**src/rtl/sl_rx_fifo.sv**
```systemverilog
// Serial-line receiver: decodes the two-wire SL protocol into words of runtime length,
// checks odd parity and word length, and buffers good words in a valid/ready FIFO.
module sl_rx_fifo #(
  parameter int unsigned DATA_W     = 32,
  parameter int unsigned SAMPLE_POS = 8,
  parameter int unsigned IDLE_MIN   = 8,
  parameter int unsigned TOUT_CYC   = 1024,
  parameter int unsigned FIFO_DEPTH = 4,
  localparam int unsigned LVL_W     = $clog2(FIFO_DEPTH + 1)
) (
  input  logic              clk,
  input  logic              rst,
  input  logic              sl_zeroes_a,
  input  logic              sl_ones_a,
  input  logic              cfg_en,
  input  logic [5:0]        cfg_word_len,
  input  logic              cfg_parity_en,
  input  logic              flush,
  output logic [DATA_W-1:0] rx_data,
  output logic              rx_valid,
  input  logic              rx_ready,
  output logic [LVL_W-1:0]  fifo_level,
  output logic              busy,
  output logic              err_len,
  output logic              err_par,
  output logic              err_lvl,
  output logic              err_tout,
  output logic              err_ovf
);

  localparam int unsigned SH_W   = DATA_W + 1;
  localparam int unsigned PTR_W  = $clog2(FIFO_DEPTH);
  localparam int unsigned HI_MAX = (TOUT_CYC > IDLE_MIN) ? TOUT_CYC : IDLE_MIN;
  localparam int unsigned HI_W   = $clog2(HI_MAX + 1);
  localparam int unsigned CYC_W  = $clog2(SAMPLE_POS + 1);

  typedef enum logic [1:0] {StIdle, StSample, StWaitEnd} state_t;

  state_t            state_q, state_d;
  logic              z_meta, z_sync, o_meta, o_sync;
  logic [HI_W-1:0]   hi_cnt_q, hi_cnt_d;
  logic [CYC_W-1:0]  cycle_cnt_q, cycle_cnt_d;
  logic [5:0]        bit_cnt_q, bit_cnt_d;
  logic [5:0]        len_q, len_d;
  logic              par_q, par_d;
  logic [SH_W-1:0]   shreg_q, shreg_d;
  logic              both_high, start, strobe, bit_val;
  logic              e_len, e_par, e_lvl, e_tout, push;
  logic [5:0]        n_data;
  logic [SH_W-1:0]   data_mask;
  logic [DATA_W-1:0] push_data;

  // Synchronisers idle high so reset never looks like a start.
  always_ff @(posedge clk or posedge rst) begin
    if (rst) begin
      z_meta <= 1'b1;
      z_sync <= 1'b1;
      o_meta <= 1'b1;
      o_sync <= 1'b1;
    end else begin
      z_meta <= sl_zeroes_a;
      z_sync <= z_meta;
      o_meta <= sl_ones_a;
      o_sync <= o_meta;
    end
  end

  assign both_high = z_sync & o_sync;
  assign start     = cfg_en & ~both_high & (32'(hi_cnt_q) >= IDLE_MIN);
  assign strobe    = (state_q == StSample) && (32'(cycle_cnt_q) == SAMPLE_POS);
  assign bit_val   = ~o_sync;

  always_comb begin
    hi_cnt_d = '0;
    if (both_high) begin
      hi_cnt_d = (32'(hi_cnt_q) == HI_MAX) ? hi_cnt_q : hi_cnt_q + HI_W'(1);
    end
  end

  // State register
  always_ff @(posedge clk or posedge rst) begin
    if (rst) state_q <= StIdle;
    else     state_q <= state_d;
  end

  // Next-state logic
  always_comb begin
    state_d = state_q;
    if (!cfg_en) begin
      state_d = StIdle;
    end else begin
      unique case (state_q)
        StIdle:    if (start) state_d = StSample;
        StSample:  if (strobe) state_d = StWaitEnd;
        StWaitEnd: if (32'(hi_cnt_q) >= IDLE_MIN) state_d = StIdle;
        default:   state_d = StIdle;
      endcase
    end
  end

  // Data bits kept on push: parity bit (last bit) is stripped when enabled.
  assign n_data    = par_q ? (len_q - 6'd1) : len_q;
  assign data_mask = (SH_W'(1) << n_data) - SH_W'(1);
  assign push_data = DATA_W'(shreg_q & data_mask);

  // Datapath and error decisions
  always_comb begin
    cycle_cnt_d = cycle_cnt_q;
    bit_cnt_d   = bit_cnt_q;
    shreg_d     = shreg_q;
    len_d       = len_q;
    par_d       = par_q;
    push        = 1'b0;
    e_len       = 1'b0;
    e_par       = 1'b0;
    e_lvl       = 1'b0;
    e_tout      = 1'b0;
    if (!cfg_en) begin
      cycle_cnt_d = '0;
      bit_cnt_d   = '0;
    end else begin
      unique case (state_q)
        StIdle: begin
          if (start) begin
            cycle_cnt_d = CYC_W'(1);
            if (bit_cnt_q == '0) begin
              len_d = cfg_word_len;
              par_d = cfg_parity_en;
            end
          end else if (bit_cnt_q != '0 && 32'(hi_cnt_q) == TOUT_CYC) begin
            e_tout    = 1'b1;
            bit_cnt_d = '0;
          end
        end
        StSample: begin
          cycle_cnt_d = cycle_cnt_q + CYC_W'(1);
          if (strobe) begin
            cycle_cnt_d = '0;
            if (z_sync ^ o_sync) begin
              if (bit_cnt_q == len_q) begin
                e_len     = 1'b1;
                bit_cnt_d = '0;
              end else begin
                // First bit of a word clears the previous word's leftovers.
                shreg_d   = ((bit_cnt_q == '0) ? '0 : shreg_q) | (SH_W'(bit_val) << bit_cnt_q);
                bit_cnt_d = bit_cnt_q + 6'd1;
              end
            end else if (!z_sync && !o_sync) begin
              if (bit_cnt_q != len_q)  e_len = 1'b1;
              else if (par_q && ~^shreg_q) e_par = 1'b1;
              else                     push  = 1'b1;
              bit_cnt_d = '0;
            end else begin
              e_lvl     = 1'b1;
              bit_cnt_d = '0;
            end
          end
        end
        default: ;
      endcase
    end
  end

  always_ff @(posedge clk or posedge rst) begin
    if (rst) begin
      hi_cnt_q    <= '0;
      cycle_cnt_q <= '0;
      bit_cnt_q   <= '0;
      len_q       <= '0;
      par_q       <= 1'b0;
      shreg_q     <= '0;
    end else begin
      hi_cnt_q    <= hi_cnt_d;
      cycle_cnt_q <= cycle_cnt_d;
      bit_cnt_q   <= bit_cnt_d;
      len_q       <= len_d;
      par_q       <= par_d;
      shreg_q     <= shreg_d;
    end
  end

  assign busy = (bit_cnt_q != '0) || (state_q != StIdle);

  // FIFO
  logic [DATA_W-1:0] mem [FIFO_DEPTH];
  logic [PTR_W-1:0]  wr_ptr_q, rd_ptr_q;
  logic [LVL_W-1:0]  count_q;
  logic              full, pop, do_push;

  assign full     = (32'(count_q) == FIFO_DEPTH);
  assign rx_valid = (count_q != '0);
  assign pop      = rx_valid & rx_ready;
  assign do_push  = push & ~flush & (~full | pop);

  always_ff @(posedge clk or posedge rst) begin
    if (rst) begin
      wr_ptr_q <= '0;
      rd_ptr_q <= '0;
      count_q  <= '0;
    end else if (flush) begin
      wr_ptr_q <= '0;
      rd_ptr_q <= '0;
      count_q  <= '0;
    end else begin
      if (do_push) wr_ptr_q <= wr_ptr_q + PTR_W'(1);
      if (pop)     rd_ptr_q <= rd_ptr_q + PTR_W'(1);
      count_q <= count_q + LVL_W'(do_push) - LVL_W'(pop);
    end
  end

  always_ff @(posedge clk) begin
    if (do_push) mem[wr_ptr_q] <= push_data;
  end

  assign rx_data    = rx_valid ? mem[rd_ptr_q] : '0;
  assign fifo_level = count_q;

  always_ff @(posedge clk or posedge rst) begin
    if (rst) begin
      err_len  <= 1'b0;
      err_par  <= 1'b0;
      err_lvl  <= 1'b0;
      err_tout <= 1'b0;
      err_ovf  <= 1'b0;
    end else begin
      err_len  <= e_len;
      err_par  <= e_par;
      err_lvl  <= e_lvl;
      err_tout <= e_tout;
      err_ovf  <= push & ~flush & full & ~pop;
    end
  end

endmodule

```
**config.mk**
```make
export PLATFORM = asap7
export DESIGN_NAME = sl_rx_fifo
export DESIGN_NICKNAME = d
export VERILOG_FILES = /design/src/rtl/sl_rx_fifo.sv
export SDC_FILE = /design/constraint.sdc
export NUM_CORES = 1
export LEC_CHECK = 0
export BUFFER_PORTS_ARGS = -buffer_cell BUFx2_ASAP7_75t_R
export CAP_MARGIN = 20
export CORE_ASPECT_RATIO = 0.75
export CORE_MARGIN = 0.5
export CORE_UTILIZATION = 56
export CORNER = WC
export DETAILED_ROUTE_END_ITERATION = 8
export HOLD_SLACK_MARGIN = 8.0
export PLACE_DENSITY = 0.86
export SLEW_MARGIN = 20
export SYNTH_ARGS = -nofsm -noshare
export SYNTH_HDL_FRONTEND = slang
export SYNTH_SLANG_ARGS = --single-unit
```
**constraint.sdc**
```tcl
# times in ps, capacitances in fF
create_clock -name clk -period 610 [get_ports clk]
set_input_delay 91.5 -clock clk [delete_from_list [all_inputs] [get_ports clk]]
set_output_delay 91.5 -clock clk [all_outputs]
set_load 5 [all_outputs]
```
==> results of run 1 <==
routing by layer:
layer / vias up / track usage / wire length [microns]
M7: - / 0 / 0
M5: 0 / 0.0154 / 62
M6: 0 / 0 / 0
M3: 867 / 0.231 / 1580
M2: 6199 / 0.295 / 1130
M4: 80 / 0.0250 / 439
M1: 4315 / - / -
flip-flops by register name, indices dropped and copies added, names as in the netlist, 2 cells and up:
register	cells
bit_cnt_q	6
cycle_cnt_q	4
fifo_level	3
hi_cnt_q	11
len_q	6
mem	128
rd_ptr_q	2
shreg_q	33
state_q	2
wr_ptr_q	2
stage by stage:
step	area [sq um]	TNS [ps]	utilization	setup slack [ps]	cells
floorplan	163	-119	-	-86.6	1251
global placement	173	-76.0	0.622	-61.9	1440
detailed placement	173	-97.1	0.622	-68.2	1440
CTS	181	-93.6	0.652	-64.1	1512
global route	185	-1549	0.668	-95.0	1543
finish	185	-582	0.668	-85.6	1543
cells by family (layout without fill, tap and decap cells):
| logic type | count (synthesis) | after routing | share of synthesized area |
|---|---|---|---|
| buffers and inverters | 204 | 389 | 0.0774 |
| AO/OA/AOI/OAI | 334 | 335 | 0.232 |
| AND/OR/NAND/NOR | 373 | 373 | 0.211 |
| XOR/XNOR | 53 | 53 | 0.0547 |
| flip-flops | 207 | 207 | 0.423 |
| adder cells (fa/ha/maj) | 1 | 1 | 0.00128 |
| other | 1 | 79 | 0.000275 |
cells in the final DEF (no fill, tap or decap), types with 2 or more instances in the layout:
| cell | instances |
|---|---|
| AND2x2 | 50 |
| AND2x4 | 2 |
| AND3x1 | 37 |
| AND4x1 | 16 |
| AND5x1 | 2 |
| AO21x1 | 43 |
| AO21x2 | 9 |
| AO32x1 | 3 |
| AOI211x1 | 9 |
| AOI21x1 | 6 |
| BUFx10 | 3 |
| BUFx12f | 9 |
| BUFx2 | 172 |
| BUFx3 | 18 |
| BUFx4 | 7 |
| BUFx4f | 6 |
| BUFx5 | 2 |
| BUFx6f | 23 |
| BUFx8 | 22 |
| DFFASRHQNx1 | 79 |
| DFFHQNx1 | 128 |
| INVx1 | 120 |
| INVx3 | 5 |
| NAND2x1 | 181 |
| NAND2x2 | 2 |
| NAND3x1 | 2 |
| NOR2x1 | 25 |
| NOR3x1 | 4 |
| OA211x2 | 72 |
| OA21x2 | 151 |
| OAI21x1 | 9 |
| OAI22x1 | 32 |
| OR2x2 | 10 |
| OR3x1 | 26 |
| OR4x1 | 13 |
| OR5x1 | 2 |
| TIEHIx1 | 79 |
| XNOR2x1 | 14 |
| XNOR2x2 | 32 |
| XOR2x2 | 7 |
report_power, final:
| part | leakage, nW | total [W] | internal, W | switching (W) |
|---|---|---|---|---|
| Sequential | 591 | 0.000288 | 0.000285 | 0.00000242 |
| Combinational | 1960 | 0.000299 | 0.000121 | 0.000176 |
| Clock | 107 | 0.000247 | 0.000135 | 0.000112 |
| Total | 2660 | 0.000834 | 0.000541 | 0.000290 |
layout make-up:
class | instances | area (sq um) | share of cell area
multi-input combinational | 762 | 79.7 | 0.430
tap | 106 | 3.09 | 0.0167
timing repair buffer | 224 | 20.4 | 0.110
clock inverter | 6 | 0.423 | 0.00228
tie | 79 | 3.46 | 0.0186
inverter | 121 | 5.37 | 0.0290
clock buffer | 38 | 5.58 | 0.0301
sequential | 207 | 67.3 | 0.363
repair_timing:
action,CTS,global route
endpoints found under the hold margin,40,4
hold buffers,22,4
setup endpoints to repair,51,153
pin swaps,11,21
cloned,0,8
setup buffers,6,19
gates resized for setup,11,39
path summary, 6_finish.rpt:
path | cells past startpoint | slack (ps) | to
hold reg to reg | 1 | 69 | o_sync
setup reg to reg | 13 | -86 | fifo_level[2]
setup / recovery | 13 | -86 | fifo_level[2]
max in group asynchronous | 4 | 409 | shreg_q[9]
min in group clk | 4 | 25 | rd_ptr_q[0]
hold / removal | 3 | 16 | rd_ptr_q[0]
worst max-delay path, stage by stage, from the launching register on:
cell and delay (ps):
DFFASRHQNx1 99, XOR2x2 62, XNOR2x1 35, XNOR2x1 39, XNOR2x1 46, XOR2x2 50, AND3x1 29, OR5x1 87
NAND2x2 33, AND2x4 35, FAx1 29, XNOR2x2 47, XNOR2x2 42, AND2x2 28
==> impl_metrics.yaml, run 1 <==
run_status:
  status: "finished with violations"
  violations: "setup timing"
timing:
  period_share: 1.14
  slew_headroom: 0.258
  slew_viol_final: 0
  fin_ws_ps: -85.6
  tightest_slew_ps: 237
  rsz0062_at_grt: "yes"
  max_freq_mhz: 1440
  hold_viol_final: 0
  fin_worst_skew_ps: 13.4
  holdWs_ps: 15.9
  setup_viol: 64
  fin_crit_ps: 696
worst_setup_path:
  start_kind: "flop"
  crit_arrival_ps: 806
  crit_type: "reg2reg"
  endpoint_kind: "flop"
  required_ps: 720
  cp_max_fo: 2
  crit_start: "shreg_q[6]"
  r2r_start: "shreg_q[6]"
clocking:
  cts_buffers: 25
  clockBufferDepth: 3
  clock-root-buffer: "BUFx4"
  cts_sinks: 207
  tritoncts: "done"
  htreeDepth: 1
  cts.clk_slew.worst_paths_ps: 24
  clk_latency_ps: 146
power:
  leakage_nw: 2660
  powerDensity_mw_per_mm2: 4500
  fin_total_pwr_w: 0.000834
  ir_worst_vdd_mv: 2.18
global_route:
  grt_pass1_vias: 9893
  grt.overflow.total: 0
  grt_max_degree: 48
  global_route.usage.total: 0.116
  grt_first_pass_wirelength_mm: 4.89
yosys:
  synth_common_cells: "NAND2x1, OA21x2, DFFHQNx1"
  syn_area_per_cell_sq_um: 0.136
  yosysUniqueCellTypes: 36
  synth_area_leaders: "DFFHQNx1, DFFASRHQNx1, NAND2x1"
  synth_flop_cell: "DFFHQNx1"
  yosys_warnings: 1
  yosysSeqAreaShare: 0.423
  ys_seq_elements: 207
  synth_top_cell_by_area: "DFFHQNx1"
  synth.most_common_cell: "NAND2x1"
  synth_top_area_frac: 0.235
  syn_inst: 1173
  syn-cell-area_sq_um: 159
  synth_async_sr_flop_share: 0.382
floorplan:
  die_h_microns: 15.6
  die_w_microns: 20.5
  rows: 53
  dieArea_sq_um: 319
  start_util: 0.573
  boundaryPins: 56
  core-area_sq_um: 277
worst_hold_path:
  hp-class: "in2async"
route:
  wl_mm: 3.21
  drt_first_pass_iters: 4
  via_per_inst: 7.43
  final_antenna_net_count: 0
  num_vias: 11500
  route.detailed.drc: 0
  dr.first_iter.drc_count: 255
  wl_per_cell_microns: 2.08
placement:
  port_buffers: 55
  place_hpwl_mm: 2.17
  gp_congestion: 0.603
cells_and_area:
  fill_cells: 1266
  antenna_cells: 0
  syn_to_final_growth_pct: 16.5
  fin_nets: 1435
  drive_above_1_share: 0.421
run:
  cap_violations: 0
Note: power is estimated with default switching activity, not from simulation.
==> inputs of run 2 (changes only) <==
--- a/config.mk
+++ b/config.mk
@@ -18,3 +18,4 @@
 export SYNTH_ARGS = -nofsm -noshare
 export SYNTH_HDL_FRONTEND = slang
 export SYNTH_SLANG_ARGS = --single-unit
+export TNS_END_PERCENT = 5
==> impl_metrics.yaml, run 2 (same netlist as run 1, synthesis figures left out) <==
cells_and_area:
  largest-register: "mem"
  syn_to_final_growth_pct: 14.4
  final_cell_mix: "NAND2x1, BUFx2, OA21x2"
  reg_top3: "mem (128), shreg_q (33), hi_cnt_q (11)"
  final_common_cell: "NAND2x1"
  final_util: 0.656
  fin_area_sq_um: 182
  fill_cells: 1282
  antenna_cells: 0
  largest_reg_flops: 128
  drive_above_1_share: 0.411
  fin_nets: 1411
route:
  route.detailed.drc: 0
  m3_length_mm: 1.50
  top_layer_used: "M5"
  wl_per_cell_microns: 2.01
  drt_first_pass_iters: 4
  dr.first_iter.drc_count: 272
  num_vias: 11200
  route.m4.wl_microns: 380
  m2_length_mm: 1.11
  via_per_inst: 7.36
  wl_mm: 3.05
  final_antenna_net_count: 0
clocking:
  clockBufferDepth: 3
  tritoncts: "done"
  clock-root-buffer: "BUFx4"
  htreeDepth: 1
  clk_latency_ps: 145
  cts_sinks: 207
  cts_buffers: 25
  cts.clk_slew.worst_paths_ps: 24
global_route:
  grt_max_degree: 48
  grt_pass1_vias: 9876
  grt.overflow.total: 0
  grt_first_pass_wirelength_mm: 4.88
  global_route.usage.total: 0.115
worst_setup_path:
  critical_path.top_delay_family: "XOR/XNOR gates"
  crit_start: "shreg_q[0]"
  critPathBufInv: 0
  start_kind: "flop"
  required_ps: 719
  cp_max_fo: 2
  crit_type: "reg2reg"
  max_stage_delay_ps: 97
  r2r_start: "shreg_q[0]"
  endpoint_kind: "flop"
  crit_arrival_ps: 794
  slowest_stage: "DFFASRHQNx1"
  cp_common_cell: "XNOR2x1"
  cp_cell_sequence: "XOR2x2 -> XNOR2x1 -> XNOR2x1 -> XNOR2x1 -> XOR2x2 -> AND3x1 -> OR5x1 -> NAND2x2 -> AND2x4 -> FAx1 -> XNOR2x2 -> XNOR2x2 -> AND2x2"
timing:
  max_freq_mhz: 1460
  period_share: 1.12
  slew_headroom: 0.248
  fin_ws_ps: -74.4
  holdWs_ps: 16.5
  rsz0062_at_grt: "yes"
  hold_viol_final: 0
  fin_worst_skew_ps: 13.1
  setup_viol: 51
  tightest_slew_ps: 241
  slew_viol_final: 0
  fin_crit_ps: 684
floorplan:
  die_h_microns: 15.6
  start_util: 0.573
  boundaryPins: 56
  rows: 53
  core-area_sq_um: 277
  die_w_microns: 20.5
  dieArea_sq_um: 319
placement:
  placed_area_sq_um: 173
  post-place-ws_ps: -68.2
  gp_congestion: 0.603
  place_hpwl_mm: 2.17
  port_buffers: 55
run:
  cap_violations: 0
power:
  leakage_nw: 2550
  fin_total_pwr_w: 0.000832
  ir_worst_vdd_mv: 2.11
  powerDensity_mw_per_mm2: 4570
run_status:
  status: "finished with violations"
  violations: "setup timing"
worst_hold_path:
  hp-class: "in2async"
run 2: changes by cell type in the layout (fill, tap and decap cells not counted), moves of 2 or more:
cell,delta
BUFx12f,-7
BUFx2,-9
BUFx3,-2
BUFx4,-4
run 2: what timing repair did:
action                     CTS  global route
hold buffers                22             4
setup endpoints to repair   51           153
hold endpoints to repair    40             4
setup buffers                3             6
resized for setup           10            14
gates cloned                 0             0
pin swaps                   11            15
run 2: worst paths after layout:
| check | slack (ps) | cells after the start | end |
|---|---|---|---|
| worst max register to register | -74 | 13 | fifo_level[2] |
| worst min register to register | 69 | 1 | o_sync |
| worst max-delay path | -74 | 13 | fifo_level[2] |
| worst min-delay path | 17 | 3 | rd_ptr_q[0] |
| min in group clk | 24 | 4 | rd_ptr_q[0] |
| max in group asynchronous | 408 | 4 | shreg_q[10] |
run 2: report_power, final:
group	internal, W	switching, W
logic	0.000121	0.000175
registers	0.000285	0.00000250
clock network	0.000135	0.000111
total	0.000541	0.000289
run 2: worst reg2reg max path: cells and delay by family (launching register included):
family / cells / stage delay (ps)
xor+xnor: 7 / 320
fa+ha+maj: 1 / 29
flops: 1 / 97
simple gates: 5 / 204
run 2: cell type report:
class | instances | area [sq um] | share of cell area
Clock buffer | 38 | 5.58 | 0.0307
Clock inverter | 6 | 0.423 | 0.00232
Inverter | 121 | 5.35 | 0.0294
Multi-Input combinational cell | 761 | 79.7 | 0.438
Sequential cell | 207 | 67.3 | 0.370
Tap cell | 106 | 3.09 | 0.0170
Tie cell | 79 | 3.46 | 0.0190
Timing Repair Buffer | 201 | 17.1 | 0.0940
run 2: routing by layer:
metal / GRT usage / up-vias
M1: - / 4265
M5: 0.0154 / 0
M7: 0 / -
M6: 0 / 0
M3: 0.231 / 765
M2: 0.294 / 6079
M4: 0.0250 / 73
run 2: metrics by stage:
stage	std cells	setup TNS (ps)
floorplan	1251	-119
global placement	1440	-76.0
detailed placement	1440	-97.1
CTS	1509	-1104
global route	1519	-1514
finish	1519	-239
==> inputs of run 3 (changes only) <==
--- a/config.mk
+++ b/config.mk
@@ -6,14 +6,14 @@
 export NUM_CORES = 1
 export LEC_CHECK = 0
 export BUFFER_PORTS_ARGS = -buffer_cell BUFx2_ASAP7_75t_R
-export CAP_MARGIN = 20
 export CORE_ASPECT_RATIO = 0.75
 export CORE_MARGIN = 0.5
-export CORE_UTILIZATION = 56
+export CORE_UTILIZATION = 60
 export CORNER = WC
 export DETAILED_ROUTE_END_ITERATION = 8
+export GPL_ROUTABILITY_DRIVEN = 0
 export HOLD_SLACK_MARGIN = 8.0
-export PLACE_DENSITY = 0.86
+export PLACE_DENSITY = 0.87
 export SLEW_MARGIN = 20
 export SYNTH_ARGS = -nofsm -noshare
 export SYNTH_HDL_FRONTEND = slang
==> constraint.sdc (replaced) <==
# times in ps, capacitances in fF
create_clock -name clk -period 880 [get_ports clk]
set_input_delay 132 -clock clk [delete_from_list [all_inputs] [get_ports clk]]
set_output_delay 132 -clock clk [all_outputs]
set_load 5 [all_outputs]
==> impl_metrics.yaml, run 3 (same netlist as run 1, synthesis figures left out) <==
run_status:
  status: "finished clean"
placement:
  post-place-ws_ps: 150
  port_buffers: 55
  place_hpwl_mm: 2.00
global_route:
  grt_first_pass_wirelength_mm: 4.62
  grt_pass1_vias: 9279
  grt.overflow.total: 0
  global_route.usage.total: 0.117
  grt_max_degree: 65
timing:
  period_share: 0.860
  setup_tns_ps: 0
  slew_headroom: 0.287
  fin_worst_skew_ps: 13.3
  tightest_slew_ps: 228
  fin_crit_ps: 757
  fin_ws_ps: 123
  hold_viol_final: 0
  slew_viol_final: 0
  setup_viol: 0
  max_freq_mhz: 1320
  rsz0062_at_grt: "no"
floorplan:
  boundaryPins: 56
  die_w_microns: 19.8
  core-area_sq_um: 263
  dieArea_sq_um: 299
  die_h_microns: 15.1
  rows: 52
  start_util: 0.604
worst_setup_path:
  slowest_stage: "DFFASRHQNx1"
  endpoint_kind: "primary output"
  crit_type: "reg2out"
  max_stage_delay_ps: 175
  cp_common_cell: "BUFx2"
  required_ps: 748
  crit_arrival_ps: 625
  cp_cell_sequence: "BUFx2 -> NAND2x1 -> OA211x2 -> OA21x2 -> BUFx2"
  cp_max_fo: 26
  start_kind: "flop"
cells_and_area:
  final_common_cell: "NAND2x1"
  drive_above_1_share: 0.355
  fin_nets: 1292
  largest_reg_flops: 128
  antenna_cells: 0
  largest-register: "mem"
  reg_top3: "mem (128), shreg_q (33), hi_cnt_q (11)"
  syn_to_final_growth_pct: 7.79
  final_cell_mix: "NAND2x1, OA21x2, DFFHQNx1"
  final_util: 0.652
clocking:
  clk_latency_ps: 142
  clockBufferDepth: 3
  cts_buffers: 24
  htreeDepth: 1
  cts_sinks: 207
  cts.clk_slew.worst_paths_ps: 25
  clock-root-buffer: "BUFx4"
  ctsResizeCount: 0
  tritoncts: "done"
route:
  dr.first_iter.drc_count: 258
  via_per_inst: 7.58
  wl_per_cell_microns: 2.09
  route.detailed.drc: 0
  num_vias: 10600
  drt_first_pass_iters: 4
  wl_mm: 2.92
  final_antenna_net_count: 0
power:
  swShare: 0.344
  leakage_nw: 2270
  switchingPower_w: 0.000196
  ir_worst_vdd_mv: 1.48
  fin_total_pwr_w: 0.000571
  internal-power_w: 0.000372
  pwr-share-seq: 0.354
  p_clk_frac: 0.299
  power_frac_comb: 0.346
  powerDensity_mw_per_mm2: 3330
run:
  cap_violations: 0
worst_hold_path:
  hp-class: "in2reg"
## run 3: final timing paths
check / from / endpoint / slack (ps) / cells after the start
worst max-delay path: rd_ptr_q[0] / rx_data[20] / 123 / 5
worst max register to register: shreg_q[25] / fifo_level[2] / 153 / 13
worst min-delay path: sl_zeroes_a / z_meta / 19 / 2
min in group asynchronous: rst / rd_ptr_q[0] / 29 / 2
max in group asynchronous: rst / shreg_q[4] / 634 / 4
worst min register to register: z_meta / z_sync / 68 / 1
## run 3: metrics by stage
| step | area, sq um | hold slack, ps | std cells |
|---|---|---|---|
| 6_report | 171 | 18.9 | 1398 |
| 5_1_grt | 171 | 9.63 | 1398 |
| 4_1_cts | 171 | 15.1 | 1393 |
| 3_5_place_dp | 164 | 71.9 | 1347 |
| 3_3_place_gp | 164 | 67.4 | 1347 |
| 2_1_floorplan | 162 | 67.2 | 1251 |
## run 3: cell type report
type	instances	area, sq um
fill	1246	91.7
multi-input combinational	761	79.4
sequential	207	67.3
timing repair buffer	83	6.94
clock buffer	40	5.82
inverter	121	5.34
tie	79	3.46
tap	104	3.03
clock inverter	3	0.160
## run 3: routing by layer
| metal | part of all wire | wire (microns) | GRT usage |
|---|---|---|---|
| M7 | 0 | 0 | 0 |
| M2 | 0.36 | 1060 | 0.299 |
| M6 | 0 | 0 | 0 |
| M4 | 0.14 | 396 | 0.0284 |
| M5 | 0.018 | 53 | 0.0178 |
| M3 | 0.48 | 1410 | 0.230 |
## run 3: critical path: cells and delay by family, from the launching register on
family	cells	cell delay, ps
buffers and inverters	2	170
AND/OR/NAND/NOR	1	25
flip-flops	1	175
AO/OA/AOI/OAI	2	99
## run 3: power groups by stage
stage          Clock [W]  Sequential [W]  Combinational [W]
2_1_floorplan          0        0.000206           0.000156
3_3_place_gp           0        0.000208           0.000198
3_5_place_dp           0        0.000208           0.000198
4_1_cts         0.000171        0.000202           0.000199
5_1_grt         0.000178        0.000202           0.000205
6_report        0.000171        0.000202           0.000198
## run 3: repair_timing
| action | 4_1_cts | 5_1_grt |
|---|---|---|
| hold buffers | 3 | 0 |
| setup buffers | 0 | 0 |
| hold endpoints to repair | 3 | 0 |
